`config.mk`:
```
export PLATFORM = asap7
export DESIGN_NAME = seg_status_display
export DESIGN_NICKNAME = d
export VERILOG_FILES = /design/src/rtl/seg_status_display.sv
export SDC_FILE = /design/constraint.sdc
export NUM_CORES = 1
export LEC_CHECK = 0
export ABC_AREA = 1
export BUFFER_PORTS_ARGS = -buffer_cell BUFx3_ASAP7_75t_R
export CAP_MARGIN = 30
export CORE_MARGIN = 0.75
export CORE_UTILIZATION = 45
export CORNER = TC
export CTS_CLUSTER_SIZE = 14
export DETAILED_ROUTE_END_ITERATION = 10
export PLACE_DENSITY = 0.61
export SYNTH_ARGS = -nofsm -noshare
export SYNTH_HDL_FRONTEND = slang
export SYNTH_SLANG_ARGS = --single-unit
export TNS_END_PERCENT = 1
```
`constraint.sdc`:
```
# times in ps, capacitances in fF
create_clock -name i_clk -period 1385 [get_ports i_clk]
set_input_delay 69.25 -clock i_clk [delete_from_list [all_inputs] [get_ports i_clk]]
set_output_delay 69.25 -clock i_clk [all_outputs]
set_load 2 [all_outputs]
```
`src/rtl/seg_status_display.sv`:
```
// Seven-segment status/time driver: recorder-state glyph, transient event glyph and decimal elapsed seconds.
// Build option: define SEG_LEADING_ZERO_BLANK_EN to blank leading zero time digits (units digit always shown).
module seg_status_display #(
  parameter int NUM_DIGITS = 8,
  parameter int TIME_W     = 20,
  parameter int CLK_HZ     = 50_000_000,
  parameter int BLINK_MS   = 500,
  parameter int FLASH_MS   = 300
) (
  input  logic                    i_clk,
  input  logic                    i_rst,
  input  logic [TIME_W-1:0]       i_time,
  input  logic                    i_time_valid,
  input  logic [2:0]              i_stat,
  input  logic [15:0]             i_input_event,
  output logic [7*NUM_DIGITS-1:0] o_seg,
  output logic                    o_busy
);

  localparam int TD        = NUM_DIGITS - 2;
  localparam int MS_CYCLES = (CLK_HZ / 1000 < 1) ? 1 : CLK_HZ / 1000;
  localparam int MS_W      = (MS_CYCLES > 1) ? $clog2(MS_CYCLES) : 1;
  localparam int BL_W      = (BLINK_MS > 1) ? $clog2(BLINK_MS) : 1;
  localparam int HOLD_W    = $clog2(FLASH_MS + 1);
  localparam int BIT_W     = $clog2(TIME_W + 1);

  localparam logic [6:0] G_DASH  = 7'h3F;
  localparam logic [6:0] G_P     = 7'h0C;
  localparam logic [6:0] G_H     = 7'h09;
  localparam logic [6:0] G_S     = 7'h12;
  localparam logic [6:0] G_R     = 7'h2F;
  localparam logic [6:0] G_E     = 7'h06;
  localparam logic [6:0] G_BLANK = 7'h7F;

  function automatic logic [63:0] pow10(input int n);
    logic [63:0] p;
    p = 64'd1;
    for (int i = 0; i < n; i++) p = p * 64'd10;
    return p;
  endfunction

  localparam logic [63:0]     SAT_LIMIT = pow10(TD);
  localparam logic [4*TD-1:0] ALL_NINES = {TD{4'h9}};

  function automatic logic [6:0] digit_glyph(input logic [3:0] d);
    logic [6:0] g;
    case (d)
      4'd0: g = 7'h40;
      4'd1: g = 7'h79;
      4'd2: g = 7'h24;
      4'd3: g = 7'h30;
      4'd4: g = 7'h19;
      4'd5: g = 7'h12;
      4'd6: g = 7'h02;
      4'd7: g = 7'h78;
      4'd8: g = 7'h00;
      4'd9: g = 7'h10;
      default: g = G_BLANK;
    endcase
    return g;
  endfunction

  // ---------------- 1 ms prescaler and blink phase ----------------
  logic [MS_W-1:0] ms_cnt_reg;
  logic            tick;
  logic [BL_W-1:0] blink_cnt_reg;
  logic            blink_phase_reg;

  assign tick = (ms_cnt_reg == MS_W'(MS_CYCLES - 1));

  always_ff @(posedge i_clk or posedge i_rst) begin
    if (i_rst) begin
      ms_cnt_reg <= '0;
    end else if (tick) begin
      ms_cnt_reg <= '0;
    end else begin
      ms_cnt_reg <= ms_cnt_reg + 1'b1;
    end
  end

  // Phase runs freely so a stat change never restarts the blink cadence.
  always_ff @(posedge i_clk or posedge i_rst) begin
    if (i_rst) begin
      blink_cnt_reg   <= '0;
      blink_phase_reg <= 1'b0;
    end else if (tick) begin
      if (blink_cnt_reg == BL_W'(BLINK_MS - 1)) begin
        blink_cnt_reg   <= '0;
        blink_phase_reg <= ~blink_phase_reg;
      end else begin
        blink_cnt_reg <= blink_cnt_reg + 1'b1;
      end
    end
  end

  // ---------------- event glyph hold ----------------
  logic [3:0]        ev_code_in;
  logic              ev_load;
  logic [3:0]        ev_code_reg;
  logic [HOLD_W-1:0] hold_cnt_reg;
  logic              unused_event_bits;

  assign ev_code_in        = i_input_event[15:12];
  assign ev_load           = (ev_code_in >= 4'd1) && (ev_code_in <= 4'd4);
  assign unused_event_bits = ^i_input_event[11:0];

  always_ff @(posedge i_clk or posedge i_rst) begin
    if (i_rst) begin
      ev_code_reg  <= '0;
      hold_cnt_reg <= '0;
    end else if (ev_load) begin
      ev_code_reg  <= ev_code_in;
      hold_cnt_reg <= HOLD_W'(FLASH_MS);
    end else if (tick && (hold_cnt_reg != '0)) begin
      hold_cnt_reg <= hold_cnt_reg - 1'b1;
    end
  end

  // ---------------- binary -> BCD conversion FSM ----------------
  typedef enum logic [1:0] {
    ST_IDLE,
    ST_SHIFT,
    ST_COMMIT
  } state_t;

  state_t            state_reg, state_next;
  logic [TIME_W-1:0] bin_reg, bin_next;
  logic [4*TD-1:0]   work_reg, work_next;
  logic [BIT_W-1:0]  bit_cnt_reg, bit_cnt_next;
  logic              sat_reg, sat_next;
  logic              pend_valid_reg, pend_valid_next;
  logic [TIME_W-1:0] pend_val_reg, pend_val_next;
  logic [4*TD-1:0]   bcd_reg, bcd_next;
  logic              busy_reg, busy_next;
  logic [4*TD-1:0]   adj;
  logic              start;
  logic [TIME_W-1:0] start_val;

  genvar gi;
  generate
    for (gi = 0; gi < TD; gi++) begin : g_dabble
      logic [3:0] d;
      assign d = work_reg[4*gi +: 4];
      assign adj[4*gi +: 4] = (d >= 4'd5) ? d + 4'd3 : d;
    end
  endgenerate

  always_comb begin
    state_next      = state_reg;
    bin_next        = bin_reg;
    work_next       = work_reg;
    bit_cnt_next    = bit_cnt_reg;
    sat_next        = sat_reg;
    pend_valid_next = pend_valid_reg;
    pend_val_next   = pend_val_reg;
    bcd_next        = bcd_reg;
    busy_next       = (state_reg != ST_IDLE);
    start           = 1'b0;
    start_val       = i_time;

    case (state_reg)
      ST_IDLE: begin
        if (i_time_valid) start = 1'b1;
      end
      ST_SHIFT: begin
        if (i_time_valid) begin
          pend_valid_next = 1'b1;
          pend_val_next   = i_time;
        end
        work_next    = {adj[4*TD-2:0], bin_reg[TIME_W-1]};
        bin_next     = bin_reg << 1;
        bit_cnt_next = bit_cnt_reg + 1'b1;
        if (bit_cnt_reg == BIT_W'(TIME_W - 1)) state_next = ST_COMMIT;
      end
      ST_COMMIT: begin
        bcd_next = sat_reg ? ALL_NINES : work_reg;
        // A strobe landing on the commit cycle is newer than the pending slot.
        if (i_time_valid || pend_valid_reg) begin
          start           = 1'b1;
          start_val       = i_time_valid ? i_time : pend_val_reg;
          pend_valid_next = 1'b0;
        end else begin
          state_next = ST_IDLE;
        end
      end
      default: state_next = ST_IDLE;
    endcase

    if (start) begin
      state_next   = ST_SHIFT;
      bin_next     = start_val;
      work_next    = '0;
      bit_cnt_next = '0;
      sat_next     = (64'(start_val) >= SAT_LIMIT);
    end
  end

  always_ff @(posedge i_clk or posedge i_rst) begin
    if (i_rst) begin
      state_reg      <= ST_IDLE;
      bin_reg        <= '0;
      work_reg       <= '0;
      bit_cnt_reg    <= '0;
      sat_reg        <= 1'b0;
      pend_valid_reg <= 1'b0;
      pend_val_reg   <= '0;
      bcd_reg        <= '0;
      busy_reg       <= 1'b0;
    end else begin
      state_reg      <= state_next;
      bin_reg        <= bin_next;
      work_reg       <= work_next;
      bit_cnt_reg    <= bit_cnt_next;
      sat_reg        <= sat_next;
      pend_valid_reg <= pend_valid_next;
      pend_val_reg   <= pend_val_next;
      bcd_reg        <= bcd_next;
      busy_reg       <= busy_next;
    end
  end

  // ---------------- segment assembly ----------------
  logic [6:0]              stat_glyph;
  logic [6:0]              ev_glyph;
  logic [7*NUM_DIGITS-1:0] seg_next;
  logic [7*NUM_DIGITS-1:0] seg_reg;

  always_comb begin
    stat_glyph = G_E;
    case (i_stat)
      3'd0:    stat_glyph = G_DASH;
      3'd1:    stat_glyph = G_P;
      3'd2:    stat_glyph = blink_phase_reg ? G_BLANK : G_P;
      3'd3:    stat_glyph = G_R;
      3'd4:    stat_glyph = blink_phase_reg ? G_BLANK : G_R;
      default: stat_glyph = G_E;
    endcase
  end

  always_comb begin
    ev_glyph = G_BLANK;
    if (hold_cnt_reg != '0) begin
      case (ev_code_reg)
        4'd1:    ev_glyph = G_P;
        4'd2:    ev_glyph = G_H;
        4'd3:    ev_glyph = G_S;
        4'd4:    ev_glyph = G_R;
        default: ev_glyph = G_BLANK;
      endcase
    end
  end

  assign seg_next[7*(NUM_DIGITS-1) +: 7] = stat_glyph;
  assign seg_next[7*TD +: 7]             = ev_glyph;

`ifdef SEG_LEADING_ZERO_BLANK_EN
  logic [TD:0] zero_from;
  assign zero_from[TD] = 1'b1;
  generate
    for (gi = 0; gi < TD; gi++) begin : g_time_lz
      assign zero_from[gi] = (bcd_reg[4*gi +: 4] == 4'd0) && zero_from[gi+1];
      if (gi == 0) begin : g_units
        assign seg_next[6:0] = digit_glyph(bcd_reg[3:0]);
      end else begin : g_upper
        assign seg_next[7*gi +: 7] = zero_from[gi] ? G_BLANK : digit_glyph(bcd_reg[4*gi +: 4]);
      end
    end
  endgenerate
`else
  generate
    for (gi = 0; gi < TD; gi++) begin : g_time
      assign seg_next[7*gi +: 7] = digit_glyph(bcd_reg[4*gi +: 4]);
    end
  endgenerate
`endif

  always_ff @(posedge i_clk or posedge i_rst) begin
    if (i_rst) begin
      seg_reg <= '1;
    end else begin
      seg_reg <= seg_next;
    end
  end

  assign o_seg  = seg_reg;
  assign o_busy = busy_reg;

endmodule

```
==> Yosys cells after proc, flatten, opt, wreduce, memory -nomap -nowiden <==
Memories as Yosys holds them, arrays and structs flattened. A register that Yosys moved wholly into a read port is not among the register bits.
Index checks and enable logic that the tools add are counted.
{ "word_totals": {"regBits": 193, "latch_bits": 0, "ram_bits": 0, "rom_bits": 672, "in_bits": 42, "out_inout_bits": 57, "wordCells": 107, "memories": 6} }
{ "memory_table": {"columns": ["memory", "depth", "word_bits", "read_ports", "rd_ports_with_merged_regs", "wr", "line_no", "text"], "rows": [
  ["(no name shown)", 16, 7, 1, 1, 0, "47", "case (d)"],
  ["(no name shown)", 16, 7, 1, 1, 0, "47", null],
  ["(no name shown)", 16, 7, 1, 1, 0, "47", null],
  ["(no name shown)", 16, 7, 1, 1, 0, "47", null],
  ["(no name shown)", 16, 7, 1, 1, 0, "47", null],
  ["(no name shown)", 16, 7, 1, 1, 0, "47", null]
]} }
{ "classes": {"addsub": 10, "n_mul": 0, "div": 0, "magnitude_cmp": 9, "eq_ne": 18, "n_shift": 0, "muxes": 35, "bitwise": 1, "n_reduce_logical": 13} }
{ "op_table": {"columns": ["cell", "count"], "rows": [
  ["$mux W20", 5],
  ["$mux W24", 3],
  ["$pmux W7 S5", 1],
  ["$pmux W7 S4", 1],
  ["$mux W9", 3],
  ["$ge A4 B3 Y1 const B", 6],
  ["$mux W7", 3],
  ["$add A4 B2 Y4 const B", 5],
  ["$ge A20 B20 Y1 const B", 1],
  ["$mux W4", 5],
  ["$add A16 B1 Y16 const B", 1],
  ["$eq A16 B16 Y1 const B", 1],
  ["$mux W16", 1],
  ["$mux W5", 2],
  ["$add A9 B1 Y9 const B", 1],
  ["$eq A9 B9 Y1 const B", 1],
  ["$reduce_bool A9 Y1", 1],
  ["$sub A9 B1 Y9 const B", 1],
  ["$eq A4 B2 Y1 const B", 2],
  ["$reduce_bool A2 Y1", 4],
  ["$eq A3 B2 Y1 const B", 2],
  ["$mux W2", 3],
  ["$ne A2 B2 Y1 const B", 3],
  ["$ne A3 B3 Y1 const B", 2],
  ["22 further kinds", 28]
]} }

==> Logic depth before layout (Yosys ltp) <==
{ "logic_depth": {"depth_word": 5, "ltp_mapped": 11, "ltp_nobuf": 10} }

==> Least setup slack after synthesis <==
OpenSTA, ideal clock, no wires.
{ "synth_path": {"path_type": "reg2reg", "startpoint": "register hold_cnt_reg[1]", "endpoint": "register hold_cnt_reg[6]", "setup_ps": 24.9, "t_arrival_ps": 275.0, "required_time_ps": 1360.1, "path_slack_ps": 1085.1, "stages_incl_launch_ff": 8, "n_path_buf": 0, "period_less_slack_ps": 299.9, "cell_sequence": "DFFASRHQNx1 -> NAND3x2 -> NOR3x1 -> NAND3x2 -> OAI21x1 -> NAND2x2 -> NAND2x1 -> NAND2x1"} }
{ "synth_via": {"elab_chain_len": 3, "word_cells_on_any_way": 6, "classes_between": "add/sub: 1; mux: 2; reduce/logical: 3"} }
{ "synth_lines": {"columns": ["element", "line_no", "text"], "rows": [
  ["start: declaration", "100", "logic [HOLD_W-1:0] hold_cnt_reg;"],
  ["start signal: assignment", "113", "hold_cnt_reg <= HOLD_W'(FLASH_MS);"],
  ["start signal: assignment", "115", "hold_cnt_reg <= hold_cnt_reg - 1'b1;"],
  ["$sub A9 B1 Y9 or $reduce_bool A9 Y1 (tied branches)", "115, 114", null],
  ["$mux W9 or $logic_and A1 B1 Y1 (tied branches)", "114", "end else if (tick && (hold_cnt_reg != '0)) begin"],
  ["$mux W9 or $reduce_bool A2 Y1 (tied branches)", null, null]
]} }
Parallel ways exist; a longest one is shown, timed or not. The select of a mux whose other input is x is not followed.
A chain may end at the register's enable or synchronous reset.

==> Worst setup path after layout <==
{ "layout_path": {"startpoint": "register state_reg[1]", "endpoint": "register sat_reg"} }
{ "layout_via": {"elab_chain_len": 3, "word_cells_on_any_way": 5, "classes_between": "order compare: 1; eq/ne: 1; mux: 2; reduce/logical: 1"} }
{ "layout_lines": {"columns": ["element", "line_no", "text"], "rows": [
  ["start: declaration", "126", "state_t state_reg, state_next;"],
  ["start signal: assignment", "210", "state_reg <= state_next;"],
  ["$eq A2 B2 Y1", "161", "case (state_reg)"],
  ["$mux W20", "161", null],
  ["$ge A20 B20 Y1", "194", "sat_next = (64'(start_val) >= SAT_LIMIT);"],
  ["end signal: assignment", "214", "sat_reg <= sat_next;"],
  ["end: declaration", "130", "logic sat_reg, sat_next;"]
]} }
Parallel ways exist; a longest one is shown, timed or not.

==> metrics.txt <==
status=finished, final reports clean; FF-to-FF setup slack=893 ps; global-route usage over all layers=7.52%; core area=312 um2; postcts setup bufs=0; first-pass GRT wire length=3690 um; ratio of cells with drive above 1 in the final layout=19.9%; final hold vios=0; Setup violations, final=0; IO buf count=85; flops & latches, synth=191; CP arrival=557 ps; CP required=1450 ps; Setup WS post-layout=893 ps; Tightest Pin Transition=226 ps; GRT Residual Overflow=0; Cells after Synth=971; unrepaired setup endpoints after global routing=no; Synth async-reset ratio=100%; Post-Syn Area=142 um2; total CTS buffers=17; post-synthesis sequential area ratio=50.9%; highest routed layer=M5; wl on M2=930 um; Die Wd=19.3 um; area leader, netlist=DFFASRHQNx1; root buf cell=BUFx4; largest net degree at the start of global routing=91; DR WL/cell=1.57 um; antenna-violating nets left=0; top-area cell type share of the netlist area=50.9%; HPWL Detailed=1540 um; count of clock tree sinks=191; most frequent cells in the layout=INVx1, TIEHIx1, DFFASRHQNx1; final RePlAce weighted congestion=0.536; DR pass1 iterations=5; Top FF cell, synth=DFFASRHQNx1; cts hold-fix bufs=15; Worst Hold Depth=3; max_slew headroom=29.2%; RR Endpoint=sat_reg; final clock skew=6.71 ps; max reg flops=54; setup tns final=0 ps; vias per cell=6.24; post-route total power=0.000578 W; number of library cell types mapped by synthesis=39; num rows=65; fin cells=1405; I/O pin count=99; Detailed Route WL=2200 um; VDD IR-drop max=0.945 mV; Starting Density=45.6%; synth-to-layout area growth=17.0%; Pleak=108 nW; crit end category=register; dpl ws=888 ps; Clock Path Buffers=2; max-cap viol count=0; Avg Inst Size Synth=0.146 um2; H-tree Lvls=4; CP Launch Type=register; final worst path period need=492 ps; Vias=8769; crit path kind=register to register; worst-skew pair later-pin latency=87 ps; nets=1306; number of gates resized after CTS=0; DRC errors left=0; Syn. warnings=2; vias in the first global route=8027; Detailed Route Iter0 Violations=223; Worst Hold End=ev_code_reg[2]; P per Cell Area=3470 nW/um2; reg2reg path depth=10; Hold Path Class=primary input to register; Die ar.=372 um2; max frequency=2030 MHz; CP Max Fanout=37; count of pins over their slew limit=0; commonest non-fill, non-tap cell in the layout=INVx1; launch point of the worst reg-to-reg path=state_reg[1]; die height=19.3 um; M3 wire len=1100 um; antenna cells=0; clk slew on worst S/H paths=17 ps; TritonCTS clock tree=built; final worst path period share=35.5%; M4 WL post-DR=123 um; hold_sp=i_input_event[15]; dpl cells=1353; ranking of synthesized cells by area=DFFASRHQNx1, INVx1, AO21x1
-- cell type report --
cell class                      instances  area [um2]
Multi-Input combinational cell        536        57.6
Tap cell                              130        3.79
Sequential cell                       191        72.4
Fill cell                            1683         145
Timing Repair Buffer                  110        9.36
Clock inverter                          7       0.612
Clock buffer                           23        4.40
Inverter                              216        9.77
Tie cell                              192        8.40
-- layer usage --
layer  vias up  global-route usage [%]
M1        3503                       -
M2        4940                    17.9
M3         276                    15.4
M4          50                    1.95
M5           0                    1.63
M6           0                       0
M7           -                       0
-- worst max path at each step --
stage	from	to	slack, ps	cells past startpoint
floorplan	i_rst	o_seg[0]	499	1
global placement	state_reg[1]	sat_reg	891	10
detailed placement	state_reg[1]	sat_reg	888	10
CTS	state_reg[1]	sat_reg	887	10
global route	state_reg[1]	sat_reg	861	10
finish	state_reg[1]	sat_reg	893	10
-- critical path, cell delays in order (launching register included) --
cell	delay [ps]
DFFASRHQNx1	128
INVx4	26
NAND2x2	89
NOR2x2	93
INVx5	30
OAI21x1	20
NOR2x1	21
NAND2x2	12
NOR2x1	13
NAND2x1	11
AOI21x1	12
-- report_power, final --
part | total [W] | switching (W) | internal, W
combinational | 0.000214 | 0.000102 | 0.000112
sequential | 0.000238 | 0.0000339 | 0.000204
clock | 0.000126 | 0.0000589 | 0.0000674
-- kinds of logic after synthesis --
group / share of synthesized area, %
flops: 50.9
buf+inv: 8.54
other cells: 0.0308
xor+xnor: 3.95
compound gates: 18.5
simple gates: 18.1
-- cells in the mapped netlist (all sizes together), types with 3 or more instances --
master,number
NOR2,96
AND4,3
INV,216
OAI22,8
AND2,37
NAND2,61
NOR3,7
OAI21,31
AOI21,11
AO32,20
AO21,92
AOI22,16
OA21,18
AO221,19
OR3,19
DFFASRHQN,191
NAND3,14
XNOR2,3
AOI211,3
AO22,17
BUF,27
XOR2,32
AND3,23
OR4,3
-- metrics by stage --
step	util, %	cell area [um2]	hold slack, ps
3_3_place_gp	51.2	160	56.2
2_1_floorplan	-	151	54.7
6_report	53.4	166	5.43
5_1_grt	53.4	166	0.976
3_5_place_dp	51.2	160	56.5
4_1_cts	53.2	166	0.294
Power figures use the tool's default switching activity.
